===== config.mk =====
export PLATFORM = ihp-sg13g2
export DESIGN_NAME = pipe_ctrl
export DESIGN_NICKNAME = d
export VERILOG_FILES = /design/src/rtl/pipe_ctrl.sv
export SDC_FILE = /design/constraint.sdc
export NUM_CORES = 1
export LEC_CHECK = 0
export ABC_AREA = 1
export BUFFER_PORTS_ARGS = -buffer_cell sg13g2_buf_1
export CORE_UTILIZATION = 28
export CTS_CLUSTER_SIZE = 6
export DETAILED_ROUTE_END_ITERATION = 7
export GPL_TIMING_DRIVEN = 0
export PLACE_DENSITY_LB_ADDON = 0.2
export SYNTH_ARGS = -nofsm -noshare
export SYNTH_HDL_FRONTEND = slang
export SYNTH_SLANG_ARGS = --single-unit

===== constraint.sdc =====
create_clock -name clk -period 3 [get_ports clk]
set_clock_uncertainty 0.2 [all_clocks]
set_input_delay 0.45 -clock clk [delete_from_list [all_inputs] [get_ports clk]]
set_output_delay 0.45 -clock clk [all_outputs]
set_load 0.005 [all_outputs]

===== src/rtl/pipe_ctrl.sv =====
// rtl/pipe_ctrl.sv - pipeline stall/flush controller with held redirect and perf counters
//
// Purpose: turns back-end busy, load-use, fetch-busy and EX redirects into
// per-stage-register enable/flush strobes and PC-update controls. A redirect
// that arrives while a fetch is in flight is parked in held_pc until the
// fetch returns.
//
// Ports:
//   clk, reset                  clock, synchronous active-high reset
//   imem_busy, dmem_busy        fetch / data access outstanding
//   ex_busy                     multi-cycle EX unit not done
//   load_use                    load-use hazard between ID and EX
//   redirect_valid/redirect_pc  EX-resolved redirect and its target
//   en_pc, pc_sel, pc_target    PC register enable, mux select, mux target
//   en_d/e/m/w, flush_d/e/m/w   stage register enables and synchronous clears
//   stall_cnt, redir_cnt        cycles with en_pc=0, accepted redirects
module pipe_ctrl #(
  parameter int XLEN  = 64,
  parameter int CNT_W = 32
) (
  input  logic             clk,
  input  logic             reset,
  input  logic             imem_busy,
  input  logic             dmem_busy,
  input  logic             ex_busy,
  input  logic             load_use,
  input  logic             redirect_valid,
  input  logic [XLEN-1:0]  redirect_pc,
  output logic             en_pc,
  output logic             pc_sel,
  output logic [XLEN-1:0]  pc_target,
  output logic             en_d,
  output logic             en_e,
  output logic             en_m,
  output logic             en_w,
  output logic             flush_d,
  output logic             flush_e,
  output logic             flush_m,
  output logic             flush_w,
  output logic [CNT_W-1:0] stall_cnt,
  output logic [CNT_W-1:0] redir_cnt
);

  typedef enum logic {RUN, HOLD_REDIR} state_t;

  state_t          state;
  state_t          state_nxt;
  logic [XLEN-1:0] held_pc;
  logic            redir_take;  // redirect accepted this cycle (counted)
  logic            held_load;   // capture redirect_pc into held_pc

  always_comb begin
    en_pc      = 1'b1;
    en_d       = 1'b1;
    en_e       = 1'b1;
    en_m       = 1'b1;
    en_w       = 1'b1;
    flush_d    = 1'b0;
    flush_e    = 1'b0;
    flush_m    = 1'b0;
    flush_w    = 1'b0;
    pc_sel     = 1'b0;
    pc_target  = (state == HOLD_REDIR) ? held_pc : redirect_pc;
    redir_take = 1'b0;
    held_load  = 1'b0;
    state_nxt  = state;

    if (reset) begin
      en_pc   = 1'b0;
      en_d    = 1'b0;
      en_e    = 1'b0;
      en_m    = 1'b0;
      en_w    = 1'b0;
      flush_d = 1'b1;
      flush_e = 1'b1;
      flush_m = 1'b1;
      flush_w = 1'b1;
    end else if (state == RUN) begin
      if (dmem_busy) begin
        en_pc   = 1'b0;
        en_d    = 1'b0;
        en_e    = 1'b0;
        en_m    = 1'b0;
        flush_w = 1'b1;
      end else if (ex_busy) begin
        en_pc   = 1'b0;
        en_d    = 1'b0;
        en_e    = 1'b0;
        flush_m = 1'b1;
      end else if (redirect_valid) begin
        // Redirect beats load_use: the dependent ID instruction is squashed anyway.
        flush_d    = 1'b1;
        flush_e    = 1'b1;
        redir_take = 1'b1;
        if (imem_busy) begin
          en_pc     = 1'b0;
          held_load = 1'b1;
          state_nxt = HOLD_REDIR;
        end else begin
          pc_sel = 1'b1;
        end
      end else if (load_use) begin
        en_pc   = 1'b0;
        en_d    = 1'b0;
        flush_e = 1'b1;
      end else if (imem_busy) begin
        en_pc   = 1'b0;
        flush_d = 1'b1;
      end
    end else begin
      // The fetch in flight belongs to the wrong path; drop it at F/D every cycle.
      flush_d = 1'b1;
      if (dmem_busy) begin
        en_d    = 1'b0;
        en_e    = 1'b0;
        en_m    = 1'b0;
        flush_w = 1'b1;
      end else if (ex_busy) begin
        en_d    = 1'b0;
        en_e    = 1'b0;
        flush_m = 1'b1;
      end
      if (!imem_busy && !dmem_busy) begin
        pc_sel    = 1'b1;
        state_nxt = RUN;
      end else begin
        en_pc = 1'b0;
      end
      if (redirect_valid && !dmem_busy && !ex_busy) begin
        redir_take = 1'b1;
        held_load  = 1'b1;
      end
    end
  end

  always_ff @(posedge clk) begin
    if (reset) begin
      state     <= RUN;
      held_pc   <= '0;
      stall_cnt <= '0;
      redir_cnt <= '0;
    end else begin
      state <= state_nxt;
      if (held_load)  held_pc   <= redirect_pc;
      if (!en_pc)     stall_cnt <= stall_cnt + 1'b1;
      if (redir_take) redir_cnt <= redir_cnt + 1'b1;
    end
  end

endmodule


==> results.txt, run 1 <==
----------------------------------------------------
[Status]
  Status ... finished, violations left
  Failing checks ... max-fanout violations

[STA]
  Worst slack on hold paths ... 73.3 ps
  Unrepaired setup endpoints after global routing ... yes
  Ratio of final minimum period to clock period ... 0.925
  Count of pins over their slew limit ... 0
  Achievable clock frequency ... 0.360 GHz
  Worst slew margin relative to its limit ... 0.907
  Number of max-fanout violations in the final report ... 1
  Number of failing hold endpoints at the final stage ... 0
  Total negative setup slack ... 0 ps
  Transition at the pin with the smallest max-transition slack ... 232 ps
  Clock period minus worst slack ... 2780 ps
  Number of endpoints failing setup at the final stage ... 0

[Yosys]
  Sequential share of the synthesized area ... 0.544
  Post-synthesis cell count ... approximately 790
  Synth area leader ... dfrbpq_1
  Fraction of post-synthesis cell area in the top cell type by area ... 0.544
  Top post-synthesis cells by area ... dfrbpq_1 (54%), o21ai_1 (10%), nand2_1 (6.2%)
  Prevailing post-synth register cell ... dfrbpq_1
  FF+latch count, synth ... around 130
  Total standard cell area after synthesis ... 11600 sq um
  Syn_area_per_cell ... 14.7 sq um
  Netlist cell types ... 28
  Yosys warning total ... 1

[Die]
  Ports ... 209
  Initial Util ... 0.285
  DIE AREA ... between 50000 and 60000 sq um
  Tap Count ... 0
  Core Box Area ... 40700 sq um
  Die Wd ... 239 microns
  Placement Rows ... 53
  Die Span Y ... 239 microns

[Hold path]
  Type of the tightest min-delay check ... input pin to register
  Endpoint of the worst hold path ... held_pc[37]
  Startpoint of the lowest-slack hold path ... redirect_pc[37]
  Hold path cells ... 3

[Layout]
  N_diodes ... 0
  Post-Layout Cell Count ... 1229
  Design area ... 16000 sq um
  Fraction of layout instances using a drive strength above 1 ... 0.0618
  Net total in the final layout ... roughly 1300
  Area growth, synth to finish ... 37.6%

[Clock tree]
  Bufs on Longest Clock Path ... 3
  Clock latency at the later pin of the worst-skew pair ... ~370 ps
  H-Tree Level Count ... 5
  Clock tree from TritonCTS ... built
  Clock transition at path regs ... 30 ps
  Clock root buffer master ... buf_8
  Clock Sinks ... between 100 and 150
  Total CTS buffers ... 49

[Run]
  Max-cap violation count ... 0

[Worst setup path]
  Slowest cell on the critical path ... nand4_1
  Critical path fanouts, max ... 5
  Ordered cell list for the critical path ... buf_1 -> nor2_2 -> nand3_1 -> nor3_2 -> nand4_1 -> buf_2 -> nor3_2 -> nand4_1 -> nor3_2 -> nand4_1 -> buf_2 -> nor3_2 -> nand4_1 -> buf_2 -> nor3_2 -> nand3_1 -> nand2b_2 -> nor2b_2
  CP arrival ... about 2800 ps
  Capturing element type of the critical path ... register
  Longest individual stage delay on the worst path ... 190 ps
  Cell type group with the largest total delay on the critical path ... simple AND/OR/NAND/NOR gates
  Data required time at the worst endpoint ... 3050 ps
  Most used cell along the critical path ... nor3_2
  Register-to-Register Setup Slack ... 250 ps
  Startpoint of the worst-slack reg-to-reg timing path ... redir_cnt[1]
  Type of the worst setup path ... input pin to register
  Number of buffers and inverters on the critical path ... 4
  R2r endpoint ... redir_cnt[31]
  Path depth of the worst reg2reg path ... 18
  Critical Path Start Type ... input pin

[Place]
  Final GP Congestion ... 0.533
  Post-DP Area ... 14300 sq um
  Count of buffers from port buffering ... 207
  Detailed-placement wirelength estimate ... 23.4 mm
  Placed insts ... 1164

[GRT]
  Number of antenna violations at the first check in global routing ... 0
  First-pass GRT wire length ... 45.7 mm
  Largest net degree at the start of global routing ... 17
  Total GRT Usage ... 0.0699
  Grt ovf ... 0
  Number of global-route vias before repair ... 6564

[Power and ir drop]
  Static power due to leakage ... 1590 nW
  Worst-case vdd ir drop ... 5.58 mV
  Post-layout power ... 0.00479 W
  Power density over the cells ... 300 nW/um^2

[Detailed routing]
  Vias after detailed routing ... 6200
  Number of design rule violations left after detail routing ... 0
  Sum of routed wire length over all layers ... 29.6 mm
  Iteration-0 DRC count of the detailed router ... 207
  Vias per cell ... approximately 5
  Count of antenna-violating nets left after detailed routing ... 0
  WL/cell ... roughly 24 microns
  Pre-antenna DRT Iters ... 4

----------------------------------------------------
## cell usage after synthesis (2+ instances only)
library cell  instances
a21oi_1               7
and2_1                2
and3_1                2
buf_1                43
dfrbpq_1            129
inv_1               120
nand2_1              99
nand2_2               2
nand3_1              73
nand4_1               9
nor2_1               73
nor2_2                2
nor2b_1              10
nor2b_2               5
nor3_1               59
nor3_2                7
nor4_1                2
o21ai_1             133
## how the worst max path moves through the flow
| stage | start | end | slack, ps | cells past startpoint |
|---|---|---|---|---|
| 3_3_place_gp | dmem_busy | redir_cnt[31] | -230 | 15 |
| 6_report | dmem_busy | redir_cnt[31] | 220 | 18 |
| 2_1_floorplan | reset | redir_cnt[31] | 340 | 15 |
| 4_1_cts | dmem_busy | redir_cnt[31] | 120 | 15 |
| 3_5_place_dp | dmem_busy | redir_cnt[31] | -290 | 15 |
| 5_1_grt | redir_cnt[1] | redir_cnt[31] | -30 | 18 |
## tightest hold or removal path, cell delays in order
cell and delay, ps:
buf_1 50, inv_1 40, o21ai_1 60
## layout by cell type, fill, tap and decap left out
cell type / Yosys / layout
nand2_2: 2 / 2
a21o_1: 1 / 1
nor4_1: 2 / 2
nor3_1: 59 / 59
a21oi_2: 1 / 1
nand2_1: 99 / 99
or3_1: 1 / 1
nor2b_1: 10 / 9
buf_8: 0 / 33
nor2b_2: 5 / 6
and3_1: 2 / 2
tiehi: 1 / 129
nand2b_2: 1 / 1
a21oi_1: 7 / 7
nand4_1: 9 / 9
nor2_2: 2 / 3
buf_2: 1 / 4
nor2_1: 73 / 72
nand3b_1: 1 / 1
nor4_2: 1 / 1
dfrbpq_1: 129 / 129
inv_1: 120 / 121
nor3_2: 7 / 7
buf_1: 43 / 304
buf_16: 0 / 16
nand3_1: 73 / 73
inv_4: 1 / 1
buf_4: 1 / 1
and2_1: 2 / 2
o21ai_1: 133 / 133
## kinds of logic after synthesis
group,Yosys count,synth area share
AOI/OAI and AO/OA,142,0.112
buffers and inverters,166,0.0861
DFF,129,0.544
other,1,0.000625
and+or+nand+nor,349,0.257
## metrics by stage
step | worst slack, ps | util
final | 224 | 0.393
after detailed placement | -293 | 0.353
after CTS | 125 | 0.390
after floorplan | 342 | -
after global routing | -29.1 | 0.393
after global placement | -226 | 0.345
## repair_timing
item | in CTS | in global routing
setup buffers | 0 | 15
hold buffers | 0 | 0
resized for setup | 0 | 2
endpoints found under the setup margin | 0 | 8
## metal layers
metal	track usage	vias up	wire length, microns
Metal2	0.169	2729	15800
Metal3	0.116	55	13600
Metal1	-	3416	-
Metal4	0	0	255
Metal5	0	-	0
## power breakdown
group,switching (W),internal (W),total [W]
sequential,0.00000800,0.00236,0.00237
combinational,0.000123,0.0000645,0.000188
clock,0.000651,0.00158,0.00223
total,0.000782,0.00400,0.00479
## flip-flops by register name, summed over array words and instances (netlist names)
register and flops:
state 1, held_pc 64, redir_cnt 32, stall_cnt 32
## area by class of cell
cell class,instances,area [sq um]
buffer,45,336
clock buffer,49,1500
clock inverter,1,5.44
fill,2701,24700
inverter,121,664
multi-input combinational,491,4290
sequential,129,6320
tie,129,936
timing repair buffer,264,1920
No activity file was read; power rests on OpenSTA's default activity.
==> run 2: changes to the inputs <==
--- a/config.mk
+++ b/config.mk
@@ -7,10 +7,11 @@
 export LEC_CHECK = 0
 export ABC_AREA = 1
 export BUFFER_PORTS_ARGS = -buffer_cell sg13g2_buf_1
+export CORE_MARGIN = 25
 export CORE_UTILIZATION = 28
 export CTS_CLUSTER_SIZE = 6
 export DETAILED_ROUTE_END_ITERATION = 7
-export GPL_TIMING_DRIVEN = 0
+export GPL_TIMING_DRIVEN = 1
 export PLACE_DENSITY_LB_ADDON = 0.2
 export SYNTH_ARGS = -nofsm -noshare
 export SYNTH_HDL_FRONTEND = slang
==> run 2 against run 1 <==
Against the previous run: the run still ends with max-fanout violations unresolved; worst setup slack gained 54 ps; hold slack lost 6.1 ps; cell count shrank 2.8%; critical path depth shrank 8; cell area shrank 1.7%; global-route usage shrank 1.3 points; critical path type is now register to output pin; critical endpoint is now pc_target[44].
==> results.txt, run 2 (synthesis gave the netlist of run 1 again) <==
----------------------------------------------------
[Status]
  Status ... finished, violations left
  Failing checks ... max-fanout violations

[Die]
  Die Span Y ... 254 microns (+6.3%)
  Die Wd ... 254 microns (+6.3%)
  Initial Util ... 0.285 (unchanged)
  Core Box Area ... 40700 sq um (unchanged)
  Ports ... 209 (unchanged)
  Placement Rows ... 53 (unchanged)
  Tap Count ... 0 (unchanged)
  DIE AREA ... 64300 sq um (+13%)

[Layout]
  Design area ... 15700 sq um (-1.7%)
  Flip-flop count of the largest register after layout ... 64 (unchanged)
  Area growth, synth to finish ... 35.3%
  Most frequent cells in the layout ... buf_1 (271), o21ai_1 (133), dfrbpq_1 (129), tiehi (129), inv_1 (121)
  Post-Layout Cell Count ... 1194 (-2.8%)
  Largest registers ranked by flip-flop count ... held_pc (64), redir_cnt (32), stall_cnt (32)
  Commonest non-fill, non-tap cell in the layout ... buf_1
  Area of the multi-input gates ... 4280 sq um (-0.17%)
  Net total in the final layout ... 1266 (-2.7%)
  Fraction of layout instances using a drive strength above 1 ... 0.0603 (-0.00154)
  Core occupancy in the finished layout ... 0.386 (-0.00651)
  Top reg by flops ... held_pc
  Final-layout fill cell count ... 2669 (-1.2%)
  N_diodes ... 0 (unchanged)
  Storage cell area ... 6320 sq um (unchanged)

[Detailed routing]
  Vias per cell ... 4.94 (-2.0%)
  Iteration-0 DRC count of the detailed router ... 206 (-0.48%)
  Count of antenna-violating nets left after detailed routing ... 0 (unchanged)
  Pre-antenna DRT Iters ... 4 (unchanged)
  Vias after detailed routing ... 5903 (-4.8%)
  WL/cell ... 23.2 microns (-3.8%)
  Number of design rule violations left after detail routing ... 0 (unchanged)
  Sum of routed wire length over all layers ... 27.7 mm (-6.6%)

[Worst setup path]
  Critical Path Start Type ... register
  Ordered cell list for the critical path ... buf_1 -> buf_2 -> buf_2 -> buf_1 -> buf_1 -> buf_1 -> buf_1 -> nand2_1 -> o21ai_1 -> buf_1
  Data required time at the worst endpoint ... 2350 ps (-700 ps)
  Slowest cell on the critical path ... dfrbpq_1
  Critical path fanouts, max ... 8 (+3)
  Register-to-Register Setup Slack ... 380 ps (+130 ps)
  Type of the worst setup path ... register to output pin
  Capturing element type of the critical path ... output pin
  CP arrival ... 2070 ps (-750 ps)
  Most used cell along the critical path ... buf_1
  Path depth of the worst reg2reg path ... 16 (-2)
  Longest individual stage delay on the worst path ... 210 ps (+20 ps)

[STA]
  Number of max-fanout violations in the final report ... 1 (unchanged)
  Achievable clock frequency ... 0.367 GHz (+2.0%)
  Transition at the pin with the smallest max-transition slack ... 552 ps (+320 ps)
  Count of pins over their slew limit ... 0 (unchanged)
  Number of failing hold endpoints at the final stage ... 0 (unchanged)
  Slack of the critical path ... 278 ps (+54.3 ps)
  Number of endpoints failing setup at the final stage ... 0 (unchanged)
  Clock period minus worst slack ... 2720 ps (-54.3 ps)
  Ratio of final minimum period to clock period ... 0.907 (-0.0181)
  Worst slew margin relative to its limit ... 0.780 (-0.128)

[GRT]
  Number of antenna violations at the first check in global routing ... 0 (unchanged)
  First-pass GRT wire length ... 41.6 mm (-9.1%)
  Number of global-route vias before repair ... 6203 (-5.5%)
  Total GRT Usage ... 0.0568 (-0.0131)
  Grt ovf ... 0 (unchanged)
  Largest net degree at the start of global routing ... 17 (unchanged)

[Clock tree]
  Clock transition at path regs ... 30 ps (about the same)
  Total CTS buffers ... 49 (unchanged)
  Clock tree from TritonCTS ... built
  H-Tree Level Count ... 5 (unchanged)
  Bufs on Longest Clock Path ... 3 (unchanged)
  Clock latency at the later pin of the worst-skew pair ... 370 ps (about the same)
  Clock root buffer master ... buf_8
  Clock Sinks ... 129 (unchanged)

[Power and ir drop]
  Post-layout power ... 0.00477 W (-0.35%)
  Static power due to leakage ... 1620 nW (+1.3%)
  Worst-case vdd ir drop ... 2.16 mV (-61%)
  Power density over the cells ... 304 nW/um^2 (+1.3%)

[Place]
  Post-DP Area ... 14200 sq um (-1.1%)
  Count of buffers from port buffering ... 208 (+0.48%)
  Setup Slack @ Placement ... -56.7 ps (+236 ps)
  Final GP Congestion ... 0.545 (+2.3%)
  Detailed-placement wirelength estimate ... 22.5 mm (-4.1%)
  Placed insts ... 1143 (-1.8%)

[Run]
  Max-cap violation count ... 0 (unchanged)

[Hold path]
  Type of the tightest min-delay check ... input pin to register
  Hold path cells ... 3 (unchanged)

----------------------------------------------------
-- run 2: cell count changes in the layout (fill, tap and decap cells not counted) --
cell	delta
nor2b_1	+1
buf_2	-2
nor2_2	-1
nor2_1	+1
nor2b_2	-1
buf_1	-33
-- run 2: layer usage --
layer | routed length, microns | up-vias | global-route usage
Metal1 | - | 3348 | -
Metal2 | 15200 | 2527 | 0.138
Metal3 | 12400 | 28 | 0.0935
Metal4 | 115 | 0 | 0
Metal5 | 0 | - | 0
-- run 2: final timing paths --
check                   to            start
max          pc_target[44]            state
min            held_pc[48]  redirect_pc[48]
max reg2reg  redir_cnt[31]     redir_cnt[1]
min reg2reg    held_pc[51]      held_pc[51]
-- run 2: layout make-up --
class	instances	area share
Timing Repair Buffer	274	0.127
Tie cell	129	0.0596
Clock inverter	1	0.000346
Clock buffer	49	0.0957
Sequential cell	129	0.402
Inverter	121	0.0423
Multi-Input combinational cell	491	0.272
-- run 2: critical path, delay by kind of cell (launching register included) --
family | cells | cell delay [ps]
buffers and inverters | 8 | 1360
and+or+nand+nor | 1 | 80
DFF | 1 | 210
AOI/OAI and AO/OA | 1 | 50
-- run 2: what timing repair did --
| action | in CTS | in global routing |
|---|---|---|
| gates resized for setup | 0 | 2 |
| setup endpoints to repair | 0 | 8 |
| setup buffers | 0 | 1 |
| hold buffers | 0 | 0 |
-- run 2: power by group --
part | internal, W | switching (W) | total, W
registers | 0.00236 | 0.00000851 | 0.00237
logic | 0.0000612 | 0.000115 | 0.000176
clock network | 0.00158 | 0.000645 | 0.00223
total | 0.00400 | 0.000769 | 0.00477
-- run 2: through the flow --
stage | TNS (ps) | hold slack (ps)
floorplan | 0 | 72.5
global placement | 0 | 83.0
detailed placement | -99.2 | 86.5
CTS | 0 | 34.6
global route | -11.4 | 31.2
finish | 0 | 67.3
==> run 3: changes to the inputs <==
==> constraint.sdc (replaced) <==
create_clock -name clk -period 3 [get_ports clk]
set_clock_uncertainty 0.2 [all_clocks]
set_input_delay 0.75 -clock clk [delete_from_list [all_inputs] [get_ports clk]]
set_output_delay 0.75 -clock clk [all_outputs]
set_load 0.005 [all_outputs]
==> run 3 against run 2 <==
Against the previous run: the flow still finishes with violations (max-fanout violations); cell area grew 1.4%; non-clock buffer count grew 30; cell count grew 2.5%; clock power is essentially flat; flip-flop and latch count is the same; sequential power is essentially flat; via count grew 1.7%; routed wire length grew 1.2%; combinational power is essentially flat; worst setup slack lost 44 ps; hold slack gained 23 ps; critical path depth shrank 1; critical endpoint is now pc_target[40]; largest cell class unchanged.
==> results.txt, run 3 (synthesis gave the netlist of run 1 again) <==
----------------------------------------------------
[Worst setup path]
  Data required time at the worst endpoint ... 2050 ps (-300 ps)
  Critical Path Start Type ... register
  CP arrival ... 1820 ps (-250 ps)
  Critical path fanouts, max ... 8 (unchanged)
  Type of the worst setup path ... register to output pin
  Capturing element type of the critical path ... output pin

[Layout]
  Design area ... 15900 sq um (+1.4%)
  Commonest non-fill, non-tap cell in the layout ... buf_1
  Top reg by flops ... held_pc
  Largest registers ranked by flip-flop count ... held_pc (64), redir_cnt (32), stall_cnt (32)
  Most frequent cells in the layout ... buf_1 (297), o21ai_1 (133), dfrbpq_1 (129), tiehi (129), inv_1 (121)
  Area growth, synth to finish ... 37.2%
  Post-Layout Cell Count ... 1224 (+2.5%)
  Net total in the final layout ... 1296 (+2.4%)
  N_diodes ... 0 (unchanged)
  Fraction of layout instances using a drive strength above 1 ... 0.0621 (+0.00179)
  Flip-flop count of the largest register after layout ... 64 (unchanged)

[Run]
  Max-cap violation count ... 0 (unchanged)

[Clock tree]
  Clock root buffer master ... buf_8
  Clock tree from TritonCTS ... built
  Clock Sinks ... 129 (unchanged)
  Bufs on Longest Clock Path ... 3 (unchanged)
  Total CTS buffers ... 49 (unchanged)
  Number of buffers added to fix hold violations after cts ... 0 (unchanged)
  Clock transition at path regs ... 30 ps (about the same)
  Clock latency at the later pin of the worst-skew pair ... 370 ps (about the same)
  H-Tree Level Count ... 5 (unchanged)

[Status]
  Failing checks ... max-fanout violations
  Status ... finished, violations left

[GRT]
  Number of antenna violations at the first check in global routing ... 0 (unchanged)
  Largest net degree at the start of global routing ... 17 (unchanged)
  Total GRT Usage ... 0.0575 (+0.000680)
  Number of global-route vias before repair ... 6307 (+1.7%)
  First-pass GRT wire length ... 42.6 mm (+2.5%)
  Grt ovf ... 0 (unchanged)

[Detailed routing]
  Count of antenna-violating nets left after detailed routing ... 0 (unchanged)
  Sum of routed wire length over all layers ... 28.0 mm (+1.2%)
  Vias after detailed routing ... 6003 (+1.7%)
  Vias per cell ... 4.90 (-0.80%)
  Routed length on Metal4 ... 63 microns (-45%)
  WL/cell ... 22.9 microns (-1.2%)
  Iteration-0 DRC count of the detailed router ... 175 (-15%)
  WL Metal2 ... 15.8 mm (+4.0%)
  Number of design rule violations left after detail routing ... 0 (unchanged)
  Pre-antenna DRT Iters ... 4 (unchanged)
  Metal3 wire len ... 12.1 mm (-1.7%)

[Power and ir drop]
  Static power due to leakage ... 1600 nW (-1.0%)
  Post-layout power ... 0.00477 W (about the same)
  Worst-case vdd ir drop ... 6.88 mV (+220%)
  Power density over the cells ... 300 nW/um^2 (-1.3%)

[STA]
  Number of failing hold endpoints at the final stage ... 0 (unchanged)
  Ratio of final minimum period to clock period ... 0.922 (+0.0147)
  Number of max-fanout violations in the final report ... 1 (unchanged)
  Clock period minus worst slack ... 2770 ps (+44.1 ps)
  Number of endpoints failing setup at the final stage ... 0 (unchanged)
  Worst slew margin relative to its limit ... 0.807 (+0.0269)
  Achievable clock frequency ... 0.362 GHz (-1.6%)
  Transition at the pin with the smallest max-transition slack ... 485 ps (-67.3 ps)
  Unrepaired setup endpoints after global routing ... no
  Count of pins over their slew limit ... 0 (unchanged)

[Hold path]
  Type of the tightest min-delay check ... register to register

[Place]
  Placed insts ... 1174 (+2.7%)
  Final GP Congestion ... 0.544 (-0.24%)
  Detailed-placement wirelength estimate ... 22.8 mm (+1.5%)
  Post-DP Area ... 14400 sq um (+1.7%)
  Count of buffers from port buffering ... 208 (unchanged)

[Die]
  Placement Rows ... 53 (unchanged)
  Initial Util ... 0.285 (unchanged)
  Tap Count ... 0 (unchanged)
  Ports ... 209 (unchanged)
  Die Wd ... 254 microns (unchanged)
  DIE AREA ... 64300 sq um (unchanged)
  Die Span Y ... 254 microns (unchanged)
  Core Box Area ... 40700 sq um (unchanged)

----------------------------------------------------
==> run 3: cell types whose count changed in the layout (fill, tap and decap cells not counted), sizes merged <==
cell	change
buf	+30
==> run 3: metrics by stage <==
stage	util	TNS (ps)	hold slack [ps]	setup slack, ps
after floorplan	-	0	72.5	42.1
after global placement	0.354	0	83.5	68.7
after detailed placement	0.354	-19.7	86.9	-19.7
after CTS	0.392	0	94.8	98.8
after global routing	0.392	0	106	32.5
final	0.392	0	89.9	234
==> run 3: final cells by class <==
type	count	area, sq um
multi-input combinational	491	4280
clock buffer	49	1500
inverter	121	664
tie	129	936
clock inverter	1	5.44
sequential	129	6320
timing repair buffer	304	2220
fill	2685	24700
==> run 3: worst paths after layout <==
path                   endpoint          from  depth (start not counted)  slack, ps
setup / recovery  pc_target[40]         state                          9        230
hold / removal      held_pc[47]   held_pc[47]                          2         90
setup reg to reg  redir_cnt[31]  redir_cnt[0]                         16        590
hold reg to reg     held_pc[47]   held_pc[47]                          2         90
==> run 3: power breakdown <==
part / switching, W / internal, W
clock network: 0.000647 / 0.00158
logic: 0.000116 / 0.0000630
registers: 0.00000836 / 0.00236
==> run 3: routing by layer <==
layer   vias up  GRT usage  share of wire
Metal3       27     0.0929           0.43
Metal1     3411          -              -
Metal5        -          0              0
Metal4        0          0         0.0022
Metal2     2565      0.142           0.56
==> run 3: worst max-delay path, cell delays in order (launching register included) <==
cell,delay [ps]
dfrbpq_1,220
buf_2,190
buf_2,170
buf_1,140
buf_1,180
buf_1,160
buf_1,160
nand2_1,80
o21ai_1,50
buf_1,110
==> run 3: repair_timing <==
| action | in CTS | in global routing |
|---|---|---|
| hold endpoints to repair | 0 | 0 |
| setup buffers | 0 | 0 |
| endpoints found under the setup margin | 0 | 2 |
| resized for setup | 0 | 1 |
